### config.mk
export PLATFORM = asap7
export DESIGN_NAME = steamer_core
export DESIGN_NICKNAME = d
export VERILOG_FILES = /design/src/rtl/steamer_pkg.sv /design/src/rtl/steamer_dstack.sv /design/src/rtl/steamer_core.sv
export SDC_FILE = /design/constraint.sdc
export NUM_CORES = 1
export LEC_CHECK = 0
export ABC_AREA = 1
export BUFFER_PORTS_ARGS = -buffer_cell BUFx4_ASAP7_75t_R
export CAP_MARGIN = 20
export CORE_MARGIN = 2
export CORE_UTILIZATION = 40
export CORNER = TC
export DETAILED_ROUTE_END_ITERATION = 12
export RECOVER_POWER = 50
export SLEW_MARGIN = 20
export SYNTH_ARGS = -nofsm -noshare
export SYNTH_HDL_FRONTEND = slang
export SYNTH_SLANG_ARGS = --single-unit
### constraint.sdc
# times in ps, capacitances in fF
create_clock -name clk_i -period 490 [get_ports clk_i]
set_input_delay 24.5 -clock clk_i [delete_from_list [all_inputs] [get_ports clk_i]]
set_output_delay 24.5 -clock clk_i [all_outputs]
set_load 1 [all_outputs]
### src/rtl/steamer_pkg.sv
`default_nettype none
// ============================================================================
// Module   : steamer_pkg
// Brief    : Shared opcodes, sequencer phase encoding and geometry helpers
//            for the Steamer stack CPU.
// Revision : 1.0 - initial release
// ============================================================================
package steamer_pkg;

  // Four-bit slot opcodes. Codes 8, 9 and C..F are unused and decode to
  // either NOP or a trap depending on the build.
  localparam logic [3:0] OPC_NOP = 4'h0;
  localparam logic [3:0] OPC_LIT = 4'h1;
  localparam logic [3:0] OPC_FWM = 4'h2;
  localparam logic [3:0] OPC_SWM = 4'h3;
  localparam logic [3:0] OPC_ADD = 4'h4;
  localparam logic [3:0] OPC_AND = 4'h5;
  localparam logic [3:0] OPC_XOR = 4'h6;
  localparam logic [3:0] OPC_ZGO = 4'h7;
  localparam logic [3:0] OPC_FBM = 4'hA;
  localparam logic [3:0] OPC_SBM = 4'hB;

  // Sequencer phase: instruction fetch, or executing one of the packed slots.
  // The slot number itself lives in a separate counter because the number
  // of slots depends on the word width.
  typedef enum logic [0:0] {
    PH_FETCH = 1'b0,
    PH_SLOT  = 1'b1
  } phase_e;

  // Number of byte-address bits below the word address (log2 of bytes/word).
  function automatic int f_bl(input int dw);
    return (dw == 32) ? 2 : 1;
  endfunction

  // Number of 4-bit opcode slots packed into one instruction word.
  function automatic int f_ns(input int dw);
    return dw / 4;
  endfunction

endpackage
`default_nettype wire

### src/rtl/steamer_dstack.sv
`default_nettype none
// ============================================================================
// Module   : steamer_dstack
// Brief    : DEPTH x DW register data stack. Entry DEPTH-1 is TOS, DEPTH-2
//            is NOS. Push drops entry 0, pops replicate entry 0; both silent.
// Revision : 1.0 - initial release
// ============================================================================
module steamer_dstack
  import steamer_pkg::*;
#(
  parameter int DW    = 16,
  parameter int DEPTH = 3
) (
  input  logic          clk_i,
  input  logic          res_ni,
  input  logic          push,
  input  logic          pop1,
  input  logic          pop2,
  input  logic          wr_tos,
  input  logic [DW-1:0] din,
  output logic [DW-1:0] tos,
  output logic [DW-1:0] nos
);

  logic [DW-1:0] stk_q [DEPTH];
  logic [DW-1:0] stk_d [DEPTH];

  // Next stack image: shift for push/pop, then optionally overwrite TOS
  // (a pop1 followed by a TOS write implements the binary ALU ops).
  always_comb begin
    for (int i = 0; i < DEPTH; i++) begin
      stk_d[i] = stk_q[i];
    end
    if (push) begin
      for (int i = 0; i < DEPTH - 1; i++) begin
        stk_d[i] = stk_q[i+1];
      end
      stk_d[DEPTH-1] = din;
    end else if (pop2) begin
      for (int i = 2; i < DEPTH; i++) begin
        stk_d[i] = stk_q[i-2];
      end
      stk_d[1] = stk_q[0];
      stk_d[0] = stk_q[0];
    end else if (pop1) begin
      for (int i = 1; i < DEPTH; i++) begin
        stk_d[i] = stk_q[i-1];
      end
      stk_d[0] = stk_q[0];
    end
    if (wr_tos && !push) begin
      stk_d[DEPTH-1] = din;
    end
  end

  // Stack registers, cleared by the asynchronous reset.
  always_ff @(posedge clk_i or negedge res_ni) begin
    if (!res_ni) begin
      for (int i = 0; i < DEPTH; i++) begin
        stk_q[i] <= '0;
      end
    end else begin
      for (int i = 0; i < DEPTH; i++) begin
        stk_q[i] <= stk_d[i];
      end
    end
  end

  assign tos = stk_q[DEPTH-1];
  assign nos = stk_q[DEPTH-2];

endmodule
`default_nettype wire

### src/rtl/steamer_core.sv
`default_nettype none
// ============================================================================
// Module   : steamer_core
// Brief    : Parametrised Steamer stack CPU: DW-bit words holding DW/4 4-bit
//            opcodes, DEPTH-entry data stack, Wishbone-classic master with
//            byte strobes. Build option STEAMER_TRAP_EN turns unused opcodes
//            into a trap to TRAP_VECTOR (otherwise they act as NOP).
// Revision : 1.0 - initial release
// ============================================================================
module steamer_core
  import steamer_pkg::*;
#(
  parameter int            DW           = 16,
  parameter int            DEPTH        = 3,
  parameter logic [DW-1:0] RESET_VECTOR = 'hFFF0,
  parameter logic [DW-1:0] TRAP_VECTOR  = 'hFFE0
) (
  input  logic                   clk_i,
  input  logic                   res_ni,
  output logic [DW-f_bl(DW)-1:0] adr_o,
  output logic                   we_o,
  output logic                   cyc_o,
  output logic [DW/8-1:0]        stb_o,
  output logic                   vda_o,
  output logic                   vpa_o,
  output logic [DW-1:0]          dat_o,
  input  logic                   ack_i,
  input  logic [DW-1:0]          dat_i
);

  localparam int            BL      = f_bl(DW);
  localparam int            NS      = f_ns(DW);
  localparam int            NB      = DW / 8;
  localparam logic [DW-1:0] STEP    = DW'(NB);
  localparam logic [3:0]    NS_LAST = 4'(NS);
`ifdef STEAMER_TRAP_EN
  localparam bit            TRAP_EN = 1'b1;
`else
  localparam bit            TRAP_EN = 1'b0;
`endif

  phase_e        phase_q, phase_d;
  logic [3:0]    slot_q, slot_d;
  logic [DW-1:0] ir_q, ir_d;
  logic [DW-1:0] p_q, p_d;

  logic [3:0]    opc;
  logic [DW-1:0] ir_shift;
  logic          bus_cyc;
  logic          done;
  logic          go_fetch;
  logic [7:0]    rd_byte;
  logic [NB-1:0] lane_stb;

  logic          st_push, st_pop1, st_pop2, st_wr_tos;
  logic [DW-1:0] st_din;
  logic [DW-1:0] tos, nos;

  steamer_dstack #(
    .DW    (DW),
    .DEPTH (DEPTH)
  ) u_dstack (
    .clk_i  (clk_i),
    .res_ni (res_ni),
    .push   (st_push),
    .pop1   (st_pop1),
    .pop2   (st_pop2),
    .wr_tos (st_wr_tos),
    .din    (st_din),
    .tos    (tos),
    .nos    (nos)
  );

  assign opc      = ir_q[DW-1 -: 4];
  assign ir_shift = {ir_q[DW-5:0], 4'h0};
  assign rd_byte  = dat_i[{tos[BL-1:0], 3'b000} +: 8];
  assign lane_stb = NB'(1) << tos[BL-1:0];

  // Bus decode: every output is a pure function of phase, current opcode,
  // p and the top two stack entries. Data addresses drop z's byte bits.
  always_comb begin
    bus_cyc = 1'b0;
    we_o    = 1'b0;
    stb_o   = '0;
    vda_o   = 1'b0;
    vpa_o   = 1'b0;
    adr_o   = '0;
    dat_o   = '0;
    if (phase_q == PH_FETCH) begin
      bus_cyc = 1'b1;
      stb_o   = '1;
      vpa_o   = 1'b1;
      adr_o   = p_q[DW-1:BL];
    end else begin
      case (opc)
        OPC_LIT: begin
          bus_cyc = 1'b1;
          stb_o   = '1;
          vda_o   = 1'b1;
          vpa_o   = 1'b1;
          adr_o   = p_q[DW-1:BL];
        end
        OPC_FWM: begin
          bus_cyc = 1'b1;
          stb_o   = '1;
          vda_o   = 1'b1;
          adr_o   = tos[DW-1:BL];
        end
        OPC_SWM: begin
          bus_cyc = 1'b1;
          we_o    = 1'b1;
          stb_o   = '1;
          vda_o   = 1'b1;
          adr_o   = tos[DW-1:BL];
          dat_o   = nos;
        end
        OPC_FBM: begin
          bus_cyc = 1'b1;
          stb_o   = lane_stb;
          vda_o   = 1'b1;
          adr_o   = tos[DW-1:BL];
        end
        OPC_SBM: begin
          bus_cyc = 1'b1;
          we_o    = 1'b1;
          stb_o   = lane_stb;
          vda_o   = 1'b1;
          adr_o   = tos[DW-1:BL];
          dat_o   = {NB{nos[7:0]}};
        end
        default: begin
        end
      endcase
    end
  end

  // The cycle is withdrawn while reset is held, so a bus slave never sees
  // a request from a core that is being reset.
  assign cyc_o = bus_cyc & res_ni;
  assign done  = ~cyc_o | ack_i;

  // Sequencer: fetch, slot execution and stack control; nothing moves
  // until the current step is done, which makes wait states transparent.
  always_comb begin
    phase_d   = phase_q;
    slot_d    = slot_q;
    ir_d      = ir_q;
    p_d       = p_q;
    go_fetch  = 1'b0;
    st_push   = 1'b0;
    st_pop1   = 1'b0;
    st_pop2   = 1'b0;
    st_wr_tos = 1'b0;
    st_din    = '0;
    if (done) begin
      if (phase_q == PH_FETCH) begin
        ir_d = dat_i;
        p_d  = p_q + STEP;
        // An all-NOP word would do nothing, so it is skipped at fetch.
        if (dat_i != '0) begin
          phase_d = PH_SLOT;
          slot_d  = 4'd1;
        end
      end else begin
        ir_d     = ir_shift;
        slot_d   = slot_q + 4'd1;
        go_fetch = (ir_shift == '0) || (slot_q == NS_LAST);
        case (opc)
          OPC_LIT: begin
            st_push = 1'b1;
            st_din  = dat_i;
            p_d     = p_q + STEP;
          end
          OPC_FWM: begin
            st_wr_tos = 1'b1;
            st_din    = dat_i;
          end
          OPC_FBM: begin
            st_wr_tos = 1'b1;
            st_din    = DW'(rd_byte);
          end
          OPC_SWM, OPC_SBM: begin
            st_pop2 = 1'b1;
          end
          OPC_ADD: begin
            st_pop1   = 1'b1;
            st_wr_tos = 1'b1;
            st_din    = nos + tos;
          end
          OPC_AND: begin
            st_pop1   = 1'b1;
            st_wr_tos = 1'b1;
            st_din    = nos & tos;
          end
          OPC_XOR: begin
            st_pop1   = 1'b1;
            st_wr_tos = 1'b1;
            st_din    = nos ^ tos;
          end
          OPC_ZGO: begin
            st_pop2 = 1'b1;
            if (nos == '0) begin
              p_d      = {tos[DW-1:BL], BL'(0)};
              go_fetch = 1'b1;
            end
          end
          OPC_NOP: begin
          end
          default: begin
            // Unused opcode: p already holds the address of the next word,
            // which is what a trap handler needs to return to.
            if (TRAP_EN) begin
              st_push  = 1'b1;
              st_din   = p_q;
              p_d      = TRAP_VECTOR;
              go_fetch = 1'b1;
            end
          end
        endcase
        if (go_fetch) begin
          phase_d = PH_FETCH;
        end
      end
    end
  end

  // Architectural state registers with asynchronous reset to the boot vector.
  always_ff @(posedge clk_i or negedge res_ni) begin
    if (!res_ni) begin
      phase_q <= PH_FETCH;
      slot_q  <= 4'd1;
      ir_q    <= '0;
      p_q     <= RESET_VECTOR;
    end else begin
      phase_q <= phase_d;
      slot_q  <= slot_d;
      ir_q    <= ir_d;
      p_q     <= p_d;
    end
  end

endmodule
`default_nettype wire

==> key figures, run 1 <==
Global route
  • Total track usage: 8.37%
  • Vias in the first global route: 7298
  • First-pass GRT wire length: 4.31 mm
  • Remaining global-route overflow: 0
  • Pin count of the biggest net entering global routing: 62

Worst setup path
  • Critical path, cell by cell: INVx3 > NOR2x1 > AO21x1 > OAI21x1 > OA21x2 > NOR2x2 > NAND2x2 > INVx4 > NAND2x1 > OAI21x1
  • Crit. End Element: register
  • Critical path startpoint category: register
  • Critical path's largest stage delay: 88 ps
  • Slowest-stage cell, CP: DFFASRHQNx1
  • WS Path Type: reg2reg
  • WP data arrival: 518 ps
  • Peak fanout along the critical path: 17
  • Crit path top cell by count: OAI21x1
  • Worst endpoint required time: 549 ps

Placement
  • I/O Buffers: 55
  • Dpl hpwl: 2.25 mm
  • Post-Place Setup Slack: 38.0 ps
  • Routability-driven placement congestion ratio: 0.613

Routing
  • # DRC: 0
  • WL/cell: 2.57 µm
  • Vias per inst: 7.55
  • Antenna Nets Post-Route: 0
  • Final WL: 2.88 mm
  • Drt first pass iters: 4
  • Via count: 8452
  • Drt first-iter violations: 229

Synth
  • Register bit count reported by yosys: 84
  • Synth Flop Type: DFFASRHQNx1
  • Mapped Cells: 863
  • Mean Syn Cell Area: 0.122 µm²
  • Mapped Area: 105 µm²
  • Synth warn: 1
  • Distinct cell type count after synthesis: 38
  • FFs w/ async S/R, synth: 100%
  • Sequential area share after synthesis: 30.4%

STA
  • Final TNS setup: 0 ps
  • Tcrit/Tclk final: 93.5%
  • Min Hold Slack: 3.67 ps
  • Clock skew: 5.72 ps
  • Slew at the pin closest to its max-slew limit: 345 ps
  • Tmin final: 458 ps
  • RSZ-0062 raised after global routing: false
  • Final hold vios: 0
  • Worst Setup Slack, final: 31.9 ps
  • Max Slew Vio Count: 43
  • Top achievable clock speed: 2180 MHz
  • Worst slew margin: -7.74%
  • # setup viols final: 0

Pwr
  • Sw frac: 51.6%
  • Pleak: 83.5 nW
  • Sequential power share: 22.7%
  • Maximum vdd drop: 4260 µV
  • Pint: 1.03 mW
  • Combinational group share of total power: 70.7%
  • PD cells: 18000 nW/µm²
  • NetSw: 1.10 mW
  • Clock share of power: 6.7%

Floorplanning
  • Die height: 20.2 µm
  • Core area: 256 µm²
  • Top-Level Pins: 56
  • Row count: 59
  • Initial Util: 40.9%
  • DIE WIDTH: 20.2 µm
  • Die area: 408 µm²

CTS
  • CTS clk-pin slew, worst paths: 30 ps
  • Worst-Skew Late Latency: 68 ps
  • Root Buffer: BUFx4
  • CTS sink count: 84
  • TritonCTS clock tree: built
  • Total CTS buffers: 9
  • CTS Buffer Depth: 2
  • CTS resizes: 0
  • CTS H-tree lvls: 3

Finish
  • Most common cell after layout, fill and taps aside: NOR2x1
  • Ant diodes: 0
  • Register Area: 31.8 µm²
  • Commonest non-fill, non-tap cells in the layout: NOR2x1, INVx1, AO21x1
  • Ratio of cells with drive above 1 in the final layout: 21.3%
  • Fillers: 1419
  • Multi-input gate area: 64.8 µm²
  • NumNets Final: 1017
  • Area growth, synth to finish: 12.6%

Outcome
  • Failing checks: max-slew violations
  • Status: finished with violations

Flow run
  • MaxCap Viol Count: 0

Hold path
  • Hold crit path type: in2reg
## final timing paths
path	depth (start not counted)	slack, ps	start	to
min	3	4	dat_i[8]	ir_q[8]
min in group asynchronous	4	27	res_ni	ir_q[4]
max in group asynchronous	4	266	res_ni	p_q[10]
max	10	32	ir_q[13]	u_dstack.tos[11]
min reg2reg	1	63	p_q[4]	p_q[4]
max reg2reg	10	32	ir_q[13]	u_dstack.tos[11]
## state kept, by name, summed over array words and instances (netlist names)
register and flops:
u_dstack.nos 16, u_dstack.stk_q 16, ir_q 16, p_q 15
u_dstack.tos 16, slot_q 4, phase_q 1
## cell usage after synthesis, drive strengths merged, types with 2 or more instances
cell type	instances	area, µm²
AND2	42	3.67
AND3	38	3.32
AND4	6	0.612
AO21	95	8.31
AO22	2	0.262
AO32	28	3.27
AOI21	53	6.18
AOI211	5	0.875
AOI22	7	1.02
AOI221	5	1.02
BUF	42	3.46
DFFASRHQN	84	31.8
INV	105	4.71
NAND2	85	7.55
NAND3	5	0.802
NOR2	111	9.83
NOR3	3	0.481
OA21	29	2.96
OA211	7	0.816
OAI21	68	7.93
OR2	2	0.175
OR3	5	0.437
OR4	5	0.510
XNOR2	9	1.44
XOR2	17	2.73
## cell families (layout without fill, tap and decap cells)
group / after synthesis / after routing / share of synthesized area [%]
other cells: 1 / 84 / 0.0417
compound gates: 301 / 301 / 31.4
simple gates: 302 / 302 / 26.1
xor+xnor: 26 / 26 / 3.98
flops: 84 / 84 / 30.4
fa+ha+maj: 2 / 2 / 0.320
buf+inv: 147 / 203 / 7.78
## layer usage
metal  routed length [µm]  GRT usage, %  up-vias
M1                      -             -     3091
M2                   1150          20.4     4741
M3                   1360          16.3      576
M4                    310          2.60       44
M5                     58          1.49        0
M6                      0             0        0
M7                      0             0        -
## metrics by stage
step	utilization (%)	cell area (µm²)	power [mW]	cells
finish	46.1	118	2.13	1120
global route	46.1	118	2.22	1120
CTS	46.1	118	2.13	1118
detailed placement	45.1	115	1.99	1092
global placement	45.1	115	1.98	1092
floorplan	-	109	1.76	946
## power by group through the flow
| stage | sequential [mW] | clock (mW) | combinational (mW) |
|---|---|---|---|
| global route | 0.490 | 0.150 | 1.58 |
| finish | 0.483 | 0.142 | 1.51 |
| floorplan | 0.451 | 0 | 1.30 |
| CTS | 0.481 | 0.143 | 1.51 |
| detailed placement | 0.487 | 0 | 1.50 |
| global placement | 0.486 | 0 | 1.49 |
## repair_timing
action / 4_1_cts / 5_1_grt
hold buffers: 10 / 2
hold endpoints to repair: 31 / 5
setup buffers: 0 / 0
## critical path, delay by kind of cell, from the launching register on
kind                   cells  cell delay, ps
and+or+nand+nor            4             166
DFF                        1              88
buffers and inverters      2              69
AOI/OAI and AO/OA          4             122
## cell type report
class / count / area share [%]
Multi-Input combinational cell: 631 / 54.9
Sequential cell: 84 / 27.0
Timing Repair Buffer: 82 / 6.54
Inverter: 105 / 3.99
Tie cell: 84 / 3.11
Tap cell: 118 / 2.91
Clock buffer: 13 / 1.36
Clock inverter: 3 / 0.259
Power figures use the tool's default switching activity.
==> run 2, diff against run 1 <==
Settings changed: CAP_MARGIN 20 to not set, CORE_UTILIZATION 40 to 41, PLACE_DENSITY set to 0.67.
==> run 2 against run 1 <==
  * The run now ends clean
  * Utilization grew 1.1 points
  * Sequential power is essentially flat
  * Sequential cell count is the same
  * Cell count shrank 0.45%
==> key figures, run 2 (synthesized netlist as in run 1, its figures left out) <==
Outcome
  • Status: finished clean

Routing
  • Drt first-iter violations: 217
  • WL/cell: 2.45 µm
  • Vias per inst: 7.54
  • M3 wire len: 1.28 mm
  • Antenna Nets Post-Route: 0
  • # DRC: 0
  • Drt first pass iters: 4
  • Final WL: 2.74 mm
  • DRT M2 WL: 1.03 mm
  • Via count: 8410
  • M4 wire len: 367 µm

CTS
  • Post-CTS Setup Bufs: 0
  • Root Buffer: BUFx4
  • CTS resizes: 0
  • CTS Buffer Depth: 2
  • CTS H-tree lvls: 3
  • Worst-Skew Late Latency: 67 ps
  • Total CTS buffers: 9
  • CTS clk-pin slew, worst paths: 28 ps
  • CTS sink count: 84
  • TritonCTS clock tree: built

Finish
  • Fillers: 1356
  • NumNets Final: 1014
  • Ant diodes: 0
  • Area growth, synth to finish: 12.1%
  • Ratio of cells with drive above 1 in the final layout: 21.0%
  • Most common cell after layout, fill and taps aside: NOR2x1
  • Final Instance Area: 118 µm²
  • Commonest non-fill, non-tap cells in the layout: NOR2x1, INVx1, AO21x1

Worst setup path
  • Critical path startpoint category: register
  • Critical path, cell by cell: INVx3 > NOR2x1 > AO21x1 > OAI21x1 > OA21x2 > NOR2x2 > NAND2x2 > INVx4 > NAND2x1 > OAI21x1
  • Crit path top cell by count: OAI21x1
  • WS Path Type: reg2reg
  • Worst endpoint required time: 550 ps
  • Crit. End Element: register
  • Critical path's largest stage delay: 88 ps
  • Peak fanout along the critical path: 17
  • WP data arrival: 520 ps
  • Slowest-stage cell, CP: DFFASRHQNx1

Placement
  • I/O Buffers: 55
  • Dpl hpwl: 2.12 mm
  • Placed cell areas: 115 µm²
  • Routability-driven placement congestion ratio: 0.632

STA
  • Top achievable clock speed: 2170 MHz
  • RSZ-0062 raised after global routing: false
  • Max Slew Vio Count: 0
  • Slew at the pin closest to its max-slew limit: 285 ps
  • Final TNS setup: 0 ps
  • # setup viols final: 0
  • Worst slew margin: 10.9%
  • Final hold vios: 0
  • Clock skew: 5.92 ps
  • Tmin final: 460 ps
  • Tcrit/Tclk final: 93.9%

Pwr
  • Pleak: 83.0 nW
  • PD cells: 17900 nW/µm²
  • Maximum vdd drop: 4250 µV

Global route
  • Vias in the first global route: 7268
  • Total track usage: 8.10%
  • Remaining global-route overflow: 0
  • First-pass GRT wire length: 4.19 mm
  • Pin count of the biggest net entering global routing: 55

Floorplanning
  • Die height: 20.0 µm
  • Row count: 58
  • DIE WIDTH: 20.0 µm
  • Die area: 400 µm²
  • Initial Util: 42.0%
  • Core area: 249 µm²
  • Top-Level Pins: 56

Flow run
  • MaxCap Viol Count: 0

Hold path
  • Hold crit path type: in2reg
-- run 2: critical path: cells and delay by family (launching register included) --
family	cells	cell delay, ps
buf+inv	2	69
simple gates	4	167
flops	1	88
compound gates	4	124
-- run 2: power by group --
group | internal, mW | total (mW) | switching (mW)
combinational | 0.615 | 1.49 | 0.878
sequential | 0.350 | 0.482 | 0.133
clock | 0.0566 | 0.132 | 0.0759
-- run 2: layer usage --
layer | track usage [%] | part of all wire [%] | vias to the layer above
M7 | 0 | 0 | -
M6 | 0 | 0 | 0
M5 | 1.48 | 2.3 | 0
M4 | 2.70 | 13 | 53
M3 | 15.3 | 47 | 665
M2 | 19.9 | 38 | 4607
M1 | - | - | 3085
-- run 2: what timing repair did --
action,in CTS,in global routing
hold buffers,7,3
endpoints found under the setup margin,0,0
hold endpoints to repair,34,3
-- run 2: area by class of cell --
cell class | instances | area (µm²) | share of cell area [%]
multi-input combinational | 631 | 64.8 | 55.1
timing repair buffer | 79 | 7.48 | 6.36
tap | 116 | 3.38 | 2.88
tie | 84 | 3.67 | 3.12
inverter | 105 | 4.71 | 4.00
sequential | 84 | 31.8 | 27.1
clock inverter | 4 | 0.365 | 0.310
clock buffer | 12 | 1.40 | 1.19
-- run 2: worst paths after layout --
check                      startpoint          endpoint  slack (ps)  cells past startpoint
setup / recovery             ir_q[13]  u_dstack.tos[13]          30                     10
hold / removal               dat_i[7]           ir_q[7]           4                      3
setup reg to reg             ir_q[13]  u_dstack.tos[13]          30                     10
hold reg to reg                p_q[1]            p_q[1]          64                      1
max in group asynchronous      res_ni         slot_q[0]         285                      4
min in group asynchronous      res_ni           p_q[10]          17                      3
-- run 2: metrics by stage --
stage               total power, mW  util (%)  worst slack (ps)  hold slack [ps]  instances
floorplan                      1.76         -               119            -2.17        946
global placement               1.97      46.2              44.8             49.1       1089
detailed placement             1.97      46.2              40.7             49.4       1089
CTS                            2.11      47.1              37.8            0.617       1112
global route                   2.20      47.2              14.2             1.54       1115
finish                         2.11      47.2              30.1             3.81       1115
